--- config.mk ---
export PLATFORM = ihp-sg13g2
export DESIGN_NAME = cordic_multimode_iter
export DESIGN_NICKNAME = d
export VERILOG_FILES = /design/src/rtl/cordic_multimode_iter.sv
export SDC_FILE = /design/constraint.sdc
export NUM_CORES = 1
export LEC_CHECK = 0
export BUFFER_PORTS_ARGS = -buffer_cell sg13g2_buf_4
export CAP_MARGIN = 40
export CORE_ASPECT_RATIO = 0.9
export CORE_MARGIN = 35
export CORE_UTILIZATION = 30
export CTS_CLUSTER_SIZE = 7
export DETAILED_ROUTE_END_ITERATION = 10
export MAX_ROUTING_LAYER = Metal4
export PLACE_DENSITY = 0.49
export SLEW_MARGIN = 5
export SYNTH_ARGS = -nofsm -noshare
export SYNTH_HDL_FRONTEND = slang
export SYNTH_SLANG_ARGS = --single-unit
--- constraint.sdc ---
create_clock -name i_clk -period 6.76 [get_ports i_clk]
set_input_delay 1.352 -clock i_clk [delete_from_list [all_inputs] [get_ports i_clk]]
set_output_delay 1.352 -clock i_clk [all_outputs]
set_load 0.05 [all_outputs]
--- src/rtl/cordic_multimode_iter.sv ---
// Iterative CORDIC engine, rotation and vectoring modes.
// One shared micro-rotation stage is reused over ITERS cycles.
module cordic_multimode_iter #(
    parameter int BITS  = 16,
    parameter int GUARD = 3,
    parameter int ITERS = 14
) (
    input  logic                   i_clk,
    input  logic                   i_rst_n,
    input  logic                   i_en,
    input  logic                   i_valid,
    output logic                   o_ready,
    input  logic                   i_mode,
    input  logic signed [BITS-1:0] i_x,
    input  logic signed [BITS-1:0] i_y,
    input  logic signed [BITS-1:0] i_z,
    output logic                   o_valid,
    input  logic                   i_ready,
    output logic signed [BITS-1:0] o_x,
    output logic signed [BITS-1:0] o_y,
    output logic signed [BITS-1:0] o_z,
    output logic                   o_busy
);

    localparam int XW = BITS + GUARD + 1;
    localparam int ZW = BITS + GUARD;
    localparam int CW = (ITERS > 1) ? $clog2(ITERS) : 1;
    localparam logic signed [ZW-1:0] QPI = ZW'(2 ** (ZW - 2));
    localparam logic signed [BITS-1:0] OMAX = {1'b0, {(BITS-1){1'b1}}};
    localparam logic signed [BITS-1:0] OMIN = {1'b1, {(BITS-1){1'b0}}};

    // atan(2^-i) with 2^31 == pi
    localparam logic [31:0] ATAN [16] = '{
        32'h20000000, 32'h12E4051D, 32'h09FB385B, 32'h051111D4,
        32'h028B0D43, 32'h0145D7E1, 32'h00A2F61E, 32'h00517C55,
        32'h0028BE53, 32'h00145F2E, 32'h000A2F98, 32'h000517CC,
        32'h00028BE6, 32'h000145F3, 32'h0000A2F9, 32'h0000517C
    };

    typedef enum logic [1:0] {IDLE, PRE, ITER, DONE} state_t;

    state_t                 state_q;
    logic signed [XW-1:0]   x_q, y_q;
    logic signed [ZW-1:0]   z_q;
    logic                   mode_q;
    logic [CW-1:0]          cnt_q;
    logic                   valid_q;
    logic signed [BITS-1:0] ox_q, oy_q, oz_q;

    logic signed [XW-1:0]   xsh, ysh, x_d, y_d;
    logic signed [ZW-1:0]   z_d, atan_c;
    logic                   d_pos, fold;

    function automatic logic signed [ZW-1:0] atan_rnd(input logic [CW-1:0] idx);
        logic [3:0]  k;
        logic [32:0] t;
        k = 4'(idx);
        t = {1'b0, ATAN[k]} + (33'd1 << (31 - ZW));
        return t[32-ZW +: ZW];
    endfunction

    function automatic logic signed [BITS-1:0] out_xy(input logic signed [XW-1:0] v);
        logic signed [XW:0] t;
        t = {v[XW-1], v} + (XW+1)'(2 ** (GUARD - 1));
        t = t >>> GUARD;
        if ((&t[XW:BITS-1]) || !(|t[XW:BITS-1]))
            return t[BITS-1:0];
        return t[XW] ? OMIN : OMAX;
    endfunction

    function automatic logic signed [BITS-1:0] out_z(input logic signed [ZW-1:0] v);
        logic [ZW-1:0] t;
        t = v + ZW'(2 ** (GUARD - 1));
        return t[ZW-1:GUARD];
    endfunction

    always_comb begin
        xsh    = x_q >>> cnt_q;
        ysh    = y_q >>> cnt_q;
        atan_c = atan_rnd(cnt_q);
        d_pos  = mode_q ? y_q[XW-1] : ~z_q[ZW-1];
        if (d_pos) begin
            x_d = x_q - ysh;
            y_d = y_q + xsh;
            z_d = z_q - atan_c;
        end else begin
            x_d = x_q + ysh;
            y_d = y_q - xsh;
            z_d = z_q + atan_c;
        end
        if (mode_q)
            fold = x_q[XW-1];
        else
            fold = (z_q > QPI) || (z_q < -QPI);
    end

    always_ff @(posedge i_clk or negedge i_rst_n) begin
        if (!i_rst_n) begin
            state_q <= IDLE;
            x_q     <= '0;
            y_q     <= '0;
            z_q     <= '0;
            mode_q  <= 1'b0;
            cnt_q   <= '0;
            valid_q <= 1'b0;
            ox_q    <= '0;
            oy_q    <= '0;
            oz_q    <= '0;
        end else if (i_en) begin
            unique case (state_q)
                IDLE: begin
                    if (i_valid) begin
                        x_q     <= {i_x[BITS-1], i_x, {GUARD{1'b0}}};
                        y_q     <= {i_y[BITS-1], i_y, {GUARD{1'b0}}};
                        z_q     <= {i_z, {GUARD{1'b0}}};
                        mode_q  <= i_mode;
                        state_q <= PRE;
                    end
                end
                PRE: begin
                    // +/- pi is a flip of the angle MSB under wrap
                    if (fold) begin
                        x_q <= -x_q;
                        y_q <= -y_q;
                        z_q <= {~z_q[ZW-1], z_q[ZW-2:0]};
                    end
                    cnt_q   <= '0;
                    state_q <= ITER;
                end
                ITER: begin
                    x_q <= x_d;
                    y_q <= y_d;
                    z_q <= z_d;
                    if (cnt_q == CW'(ITERS - 1)) begin
                        ox_q    <= out_xy(x_d);
                        oy_q    <= out_xy(y_d);
                        oz_q    <= out_z(z_d);
                        valid_q <= 1'b1;
                        state_q <= DONE;
                    end else begin
                        cnt_q <= cnt_q + CW'(1);
                    end
                end
                DONE: begin
                    if (i_ready) begin
                        valid_q <= 1'b0;
                        state_q <= IDLE;
                    end
                end
                default: state_q <= IDLE;
            endcase
        end
    end

    assign o_ready = (state_q == IDLE);
    assign o_busy  = (state_q == PRE) || (state_q == ITER);
    assign o_valid = valid_q;
    assign o_x     = ox_q;
    assign o_y     = oy_q;
    assign o_z     = oz_q;

endmodule

==> qor.yml, run 1 <==
core_region_area_sq_um: 101000
first_pass_iters: 7
die_area_sq_um: 152000
status: "finished, violations left"
worstMarginPinSlew_ns: 0.718
finalNetCount: 2565
postCtsHoldBufs: 0
maxSlewHeadroom_pct: 71.4
hold_path_class: "reg -> reg"
cts_sinks: 115
busiest_layer: "Metal2"
clk_root_buffer_cell: "buf_16"
ys_types: 39
required_ns: 6.93
rsz0062_at_grt: "no"
slowest_stage: "a221oi_1"
grt_pass1_wl_um: 132000
cts_htree_levels: 5
place_ws_ns: 1.28
die_x_um: 407
diodes: 0
min_period_over_period_pct: 84.5
drive_above_1_share_pct: 7.41
synth_seq_cells: 115
wl_metal2_um: 43800
track_usage_pct: 10.4
yosys-top-cells-area: "dfrbpq_1, o21ai_1, xnor2_1, mux4_1, nand2_1"
synthCells: 2477
syn_area_sq_um: 30700
dieHeight_um: 373
crit_family: "compound AO/OA/AOI/OAI gates"
fin_worst_skew_ns: 0.0254
synth_ff_type: "dfrbpq_1"
syn_area_per_cell_sq_um: 12.4
drc: 0
io_buffers: 104
final_util_pct: 32.4
setup_violations: 0
wl_um: 90200
cp_data_arrival_time_ns: 5.88
violations: "fanout limit"
drv_fanout: 1
place_congestion: 0.647
endpoint_kind: "register"
max_stage_delay_ns: 0.53
wl_metal4_um: 3530
clk_latency_ns: 0.31
dr_wl_metal3_um: 42900
critPathKind: "reg -> reg"
layout_min_cycle_time_ns: 5.71
grt-ovfl-total: 0
grt_pass1_vias: 17444
cts_made_buffers: 49
reg2reg_slack_ns: 1.05
ys_seq_area_share_pct: 18.4
path_max_fanout: 8
fp-row-count: 79
cts_setup_buffers: 0
crit_chain: "buf_2, buf_1, buf_1, mux4_1, mux2_1, or3_1, a221oi_1, a21oi_1, xnor2_1, nor3_1, a221oi_1, nand3b_1, mux2_1, nand4_1, a221oi_1, o21ai_1, a21oi_2, nand2_1, nand2_2, buf_1, nand3_1, nand3_1"
post-dp-hpwl_um: 73900
hold_violations: 0
antenna_found_initial: 0
setup_tns_ns: 0
syn2layout_area_growth_pct: 6.31
vias_per_cell: 7.05
start_util_pct: 30.5
metal2_usage_pct: 17.4
drtIter0Drc: 1068
yosys.area.top_type: "dfrbpq_1"
antenna_left: 0
io_pins: 105
synth_top_area_share_pct: 18.4
metal4_usage_pct: 0.162
ctsResizeCount: 0
path_clk_slew_ns: 0.02
cts_buffer_depth: 3
synth_nets: 2531
maxCapViolations: 0
worst_slack_ns: 1.05
fmax_mhz: 175
use_metal3_pct: 13.0
wire_per_inst_um: 35.8
vias: 17781
path_buf_inv: 4
grt_max_degree: 17
taps: 0
yosys_warnings: 1
cts_tree: "built"
start_kind: "register"
drv_slew: 0
routing by layer:
metal | up-vias | share of wire (%)
Metal5 | - | 0
Metal1 | 8798 | -
Metal3 | 566 | 48
Metal4 | 0 | 3.9
Metal2 | 8417 | 48
per-stage QoR:
| stage | area (sq um) | hold slack, ns | cells |
|---|---|---|---|
| floorplan | 30700 | 0.319 | 2477 |
| global placement | 30300 | 0.276 | 2460 |
| detailed placement | 30300 | 0.279 | 2460 |
| CTS | 32600 | 0.285 | 2522 |
| global route | 32600 | 0.292 | 2522 |
| finish | 32600 | 0.280 | 2522 |
worst paths after layout:
kind                       cells after the start  startpoint  endpoint
hold / removal                                 2      o_z[7]    o_z[7]
min in group asynchronous                      1     i_rst_n    z_q[3]
setup / recovery                              22    cnt_q[0]    o_x[6]
setup reg to reg                              22    cnt_q[0]    o_x[6]
hold reg to reg                                2      o_z[7]    o_z[7]
max in group asynchronous                      5     i_rst_n   o_x[11]
cell type report:
class | count | area, sq um
fillers | 6816 | 68000
repair buffers | 338 | 3210
multi-input cells | 1922 | 21000
flip-flops and latches | 115 | 5630
clock buffers | 49 | 2220
inverters | 85 | 466
clock inverters | 13 | 70.8
sequential cells by signal (all words and copies together) (netlist names):
signal   flops
x_q         20
y_q         20
z_q         19
o_x         16
o_y         16
o_z         16
cnt_q        4
state_q      2
mode_q       1
o_valid      1
synth_stat cells, drive strengths merged (42+ instances only):
library cell  count
nor2            219
a21oi           178
nand2b           50
nand3           101
o21ai           281
a21o             56
inv              85
nand2           228
mux4             48
buf             355
and2             65
dfrbpq          115
mux2             77
xor2             42
nor3             92
a221oi           69
a22oi            71
xnor2           142
cells in the final DEF, fill, tap and decap left out, drive strengths merged, types with 32 or more instances in the layout:
cell type  count
a21o          56
a21oi        178
a221oi        69
a22oi         71
and2          65
buf          387
dfrbpq       115
inv           98
mux2          77
mux4          48
nand2        228
nand2b        50
nand3        101
nand4         36
nor2         219
nor3          92
o21ai        281
or2           32
xnor2        142
xor2          42
worst register-to-register path: stages, from the launching register on:
cell and delay [ns]:
dfrbpq_1 0.29, buf_2 0.22, buf_1 0.27, buf_1 0.32, mux4_1 0.37, mux2_1 0.16, or3_1 0.21, a221oi_1 0.53
a21oi_1 0.33, xnor2_1 0.26, nor3_1 0.10, a221oi_1 0.29, nand3b_1 0.22, mux2_1 0.19, nand4_1 0.22, a221oi_1 0.42
o21ai_1 0.35, a21oi_2 0.16, nand2_1 0.11, nand2_2 0.09, buf_1 0.17, nand3_1 0.23, nand3_1 0.08
cell families (layout without fill, tap and decap cells):
logic type,count (synthesis),count (layout),share of synthesized area [%]
AOI/OAI and AO/OA,655,655,21.9
xor gates and xnor gates,184,184,8.70
buffers and inverters,440,485,13.1
DFF,115,115,18.4
muxes,125,125,10.5
and+or+nand+nor,958,958,27.4
Power of run 1 is left out: the tool's default activity adds up to more than one toggle a clock period on the data nets, which glitch-free logic cannot reach.
==> inputs of run 2 (changes only) <==
--- a/config.mk
+++ b/config.mk
@@ -5,6 +5,7 @@
 export SDC_FILE = /design/constraint.sdc
 export NUM_CORES = 1
 export LEC_CHECK = 0
+export ABC_AREA = 1
 export BUFFER_PORTS_ARGS = -buffer_cell sg13g2_buf_4
 export CAP_MARGIN = 40
 export CORE_ASPECT_RATIO = 0.9
@@ -13,7 +14,7 @@
 export CTS_CLUSTER_SIZE = 7
 export DETAILED_ROUTE_END_ITERATION = 10
 export MAX_ROUTING_LAYER = Metal4
-export PLACE_DENSITY = 0.49
+export PLACE_DENSITY = 0.5
 export SLEW_MARGIN = 5
 export SYNTH_ARGS = -nofsm -noshare
 export SYNTH_HDL_FRONTEND = slang
==> constraint.sdc (replaced) <==
create_clock -name i_clk -period 5.3 [get_ports i_clk]
set_input_delay 1.06 -clock i_clk [delete_from_list [all_inputs] [get_ports i_clk]]
set_output_delay 1.06 -clock i_clk [all_outputs]
set_load 0.05 [all_outputs]
==> run 2 against run 1 <==
Net effect:
- the flow still finishes with violations (fanout limit)
- via count decreased by 31%
- register-to-register slack gained 0.02 ns
- routed wire length fell by 37%
- synthesized cell count fell by 24%
- clock skew is 0.016 ns lower
- utilization increased by 2.2 points
- cell count shrank 19%
- flip-flop and latch count unchanged
- global-route usage decreased by 1.7 points
- largest cell class unchanged
==> qor.yml, run 2 <==
vias_per_cell: 6.01  # was 7.05
rsz0062_at_grt: "no"  # unchanged
reg2reg_depth: 36  # was 22
cts_htree_levels: 5  # unchanged
violations: "fanout limit"  # unchanged
start_kind: "register"  # unchanged
vias: 12274  # was 17.8k
ctsResizeCount: 0  # unchanged
synth_ff_type: "dfrbpq_1"  # unchanged
fp-row-count: 67  # was 79
drive_above_1_share_pct: 17.7  # was 7.41%
syn2layout_area_growth_pct: 12.8  # was 6.31%
postCtsHoldBufs: 0  # unchanged
cts_made_buffers: 49  # unchanged
track_usage_pct: 8.65  # was 10.4%
grt-ovfl-total: 0  # unchanged
grt_pass1_wl_um: 85700  # was 132000 um
yosys-top-cells-area: "dfrbpq_1, nand2_1, xnor2_1, nor2_1, nand3_1"  # was dfrbpq_1, o21ai_1, xnor2_1, mux4_1, nand2_1
hold_path_class: "reg -> reg"  # unchanged
max_stage_delay_ns: 0.37  # was 0.53 ns
synth_most_common_cell: "nand2_1"  # was o21ai_1
hold_end: "o_x[0]"  # was o_z[7]
path_clk_slew_ns: 0.02  # about the same
die_area_sq_um: 118000  # was 152000 sq um
diodes: 0  # unchanged
hold_start: "o_x[0]"  # was o_z[7]
antenna_left: 0  # unchanged
final_cell_mix: "nand2_1, inv_1, nor2_1"  # was o21ai_1, buf_1, nand2_1
clk_latency_ns: 0.30  # was 0.31 ns
endpoint_kind: "register"  # unchanged
yosys_warnings: 1  # unchanged
reg2reg_to: "o_y[14]"  # was o_x[6]
reg2reg_slack_ns: 1.07  # was 1.05 ns
worstMarginPinSlew_ns: 0.685  # was 0.718 ns
start_util_pct: 30.7  # was 30.5%
grt_pass1_vias: 12674  # was 17.4k
cp_data_arrival_time_ns: 4.42  # was 5.88 ns
cts_buffer_depth: 3  # unchanged
post-dp-hpwl_um: 47500  # was 73900 um
layout_min_cycle_time_ns: 4.23  # was 5.71 ns
taps: 0  # unchanged
ys_seq_area_share_pct: 25.2  # was 18.4%
wl_um: 56800  # was 90200 um
core_region_area_sq_um: 72700  # was 101000 sq um
required_ns: 5.48  # was 6.93 ns
io_buffers: 104  # unchanged
wire_per_inst_um: 27.8  # was 35.8 um
slowest_stage: "dfrbpq_1"  # was a221oi_1
ys_types: 40  # was 39
clk_root_buffer_cell: "buf_16"  # unchanged
cts_sinks: 115  # unchanged
synthCells: 1880  # was 2477
dieHeight_um: 329  # was 373 um
reg.largest.list: "x_q x20, y_q x20, z_q x19"  # unchanged
place_congestion: 0.610  # was 0.647
critPathKind: "reg -> reg"  # unchanged
cts_tree: "built"  # unchanged
reg2reg_from: "cnt_q[1]"  # was cnt_q[0]
yosys.area.top_type: "dfrbpq_1"  # unchanged
min_period_over_period_pct: 79.9  # was 84.5%
io_pins: 105  # unchanged
syn_area_per_cell_sq_um: 11.9  # was 12.4 sq um
finalNetCount: 2085  # was 2565
synthTopCellsByCount: "nand2_1, nor2_1, inv_1, nand3_1, dfrbpq_1"  # was o21ai_1, nand2_1, nor2_1, buf_1, a21oi_1
synth_top_area_share_pct: 25.2  # was 18.4%
drv_fanout: 1  # unchanged
synth_seq_cells: 115  # unchanged
setup_tns_ns: 0  # unchanged
fin_worst_skew_ns: 0.00946  # was 0.0254 ns
hold_violations: 0  # unchanged
mostFrequentLayoutCell: "nand2_1"  # was o21ai_1
synth_nets: 1934  # was 2531
antenna_found_initial: 0  # unchanged
drtIter0Drc: 563  # was 1068
hold_depth: 2  # unchanged
grt_max_degree: 17  # unchanged
cts_setup_buffers: 0  # unchanged
drc: 0  # unchanged
maxSlewHeadroom_pct: 72.7  # was 71.4%
maxCapViolations: 0  # unchanged
worst_path_most_repeated_cell: "nand2_2"
first_pass_iters: 4  # was 7
die_x_um: 358  # was 407 um
fmax_mhz: 236  # was 175 MHz
setup_violations: 0  # unchanged
syn_area_sq_um: 22300  # was 30700 sq um
status: "finished, violations left"  # unchanged
drv_slew: 0  # unchanged
path_max_fanout: 8  # unchanged
[run 2: cell types whose count changed after synthesis, moves of 75 or more]
| cell | previous run | this run |
|---|---|---|
| o21ai_1 | 281 | 111 |
| nand2_1 | 226 | 373 |
| buf_1 | 200 | 60 |
| nand2_2 | 2 | 85 |
| inv_1 | 83 | 163 |
| mux2_1 | 77 | 2 |
[run 2: worst max path at each step]
stage	depth (start not counted)	end	startpoint	slack (ns)
after floorplan	36	o_y[14]	cnt_q[0]	2.13
after global placement	36	o_y[14]	cnt_q[1]	1.10
after detailed placement	36	o_y[14]	cnt_q[1]	1.07
after CTS	36	o_y[14]	cnt_q[1]	1.07
after global routing	36	o_y[14]	cnt_q[1]	0.63
final	36	o_y[14]	cnt_q[1]	1.07
[run 2: cells by family (layout without fill, tap and decap cells)]
kind of cell	Yosys count	count (layout)	share of synthesized area, %
buffers and inverters	311	473	13.1
AOI/OAI and AO/OA	331	331	14.9
DFF	115	115	25.2
muxes	2	2	0.163
xor gates and xnor gates	137	137	8.91
and+or+nand+nor	984	984	37.7
[run 2: routing by layer]
metal,vias to the layer above,track usage (%),wire [um]
Metal2,5620,14.4,28400
Metal4,0,0.104,1440
Metal5,-,-,0
Metal1,6441,-,-
Metal3,213,10.9,26900
[run 2: area by class of cell]
type | count | area (sq um)
inverters | 188 | 1110
clock inverters | 13 | 70.8
repair buffers | 223 | 2380
fillers | 4975 | 47500
clock buffers | 49 | 2220
flip-flops and latches | 115 | 5630
multi-input cells | 1454 | 13800
[run 2: stage by stage]
stage / instances / setup WS, ns / hold WS [ns] / area [sq um] / utilization (%)
after detailed placement: 1980 / 1.07 / 0.288 / 22900 / 31.5
final: 2042 / 1.07 / 0.291 / 25200 / 34.6
after CTS: 2042 / 1.07 / 0.294 / 25200 / 34.6
after global placement: 1980 / 1.10 / 0.288 / 22900 / 31.5
after global routing: 2042 / 0.625 / 0.304 / 25200 / 34.6
after floorplan: 1880 / 2.13 / 0.290 / 22300 / -
[run 2: critical path, delay by kind of cell (launching register included)]
family	cells	cell delay [ns]
flops	1	0.37
compound gates	3	0.23
buf+inv	2	0.50
simple gates	30	2.86
xor+xnor	1	0.15
Power of run 2 is left out for the same reason.
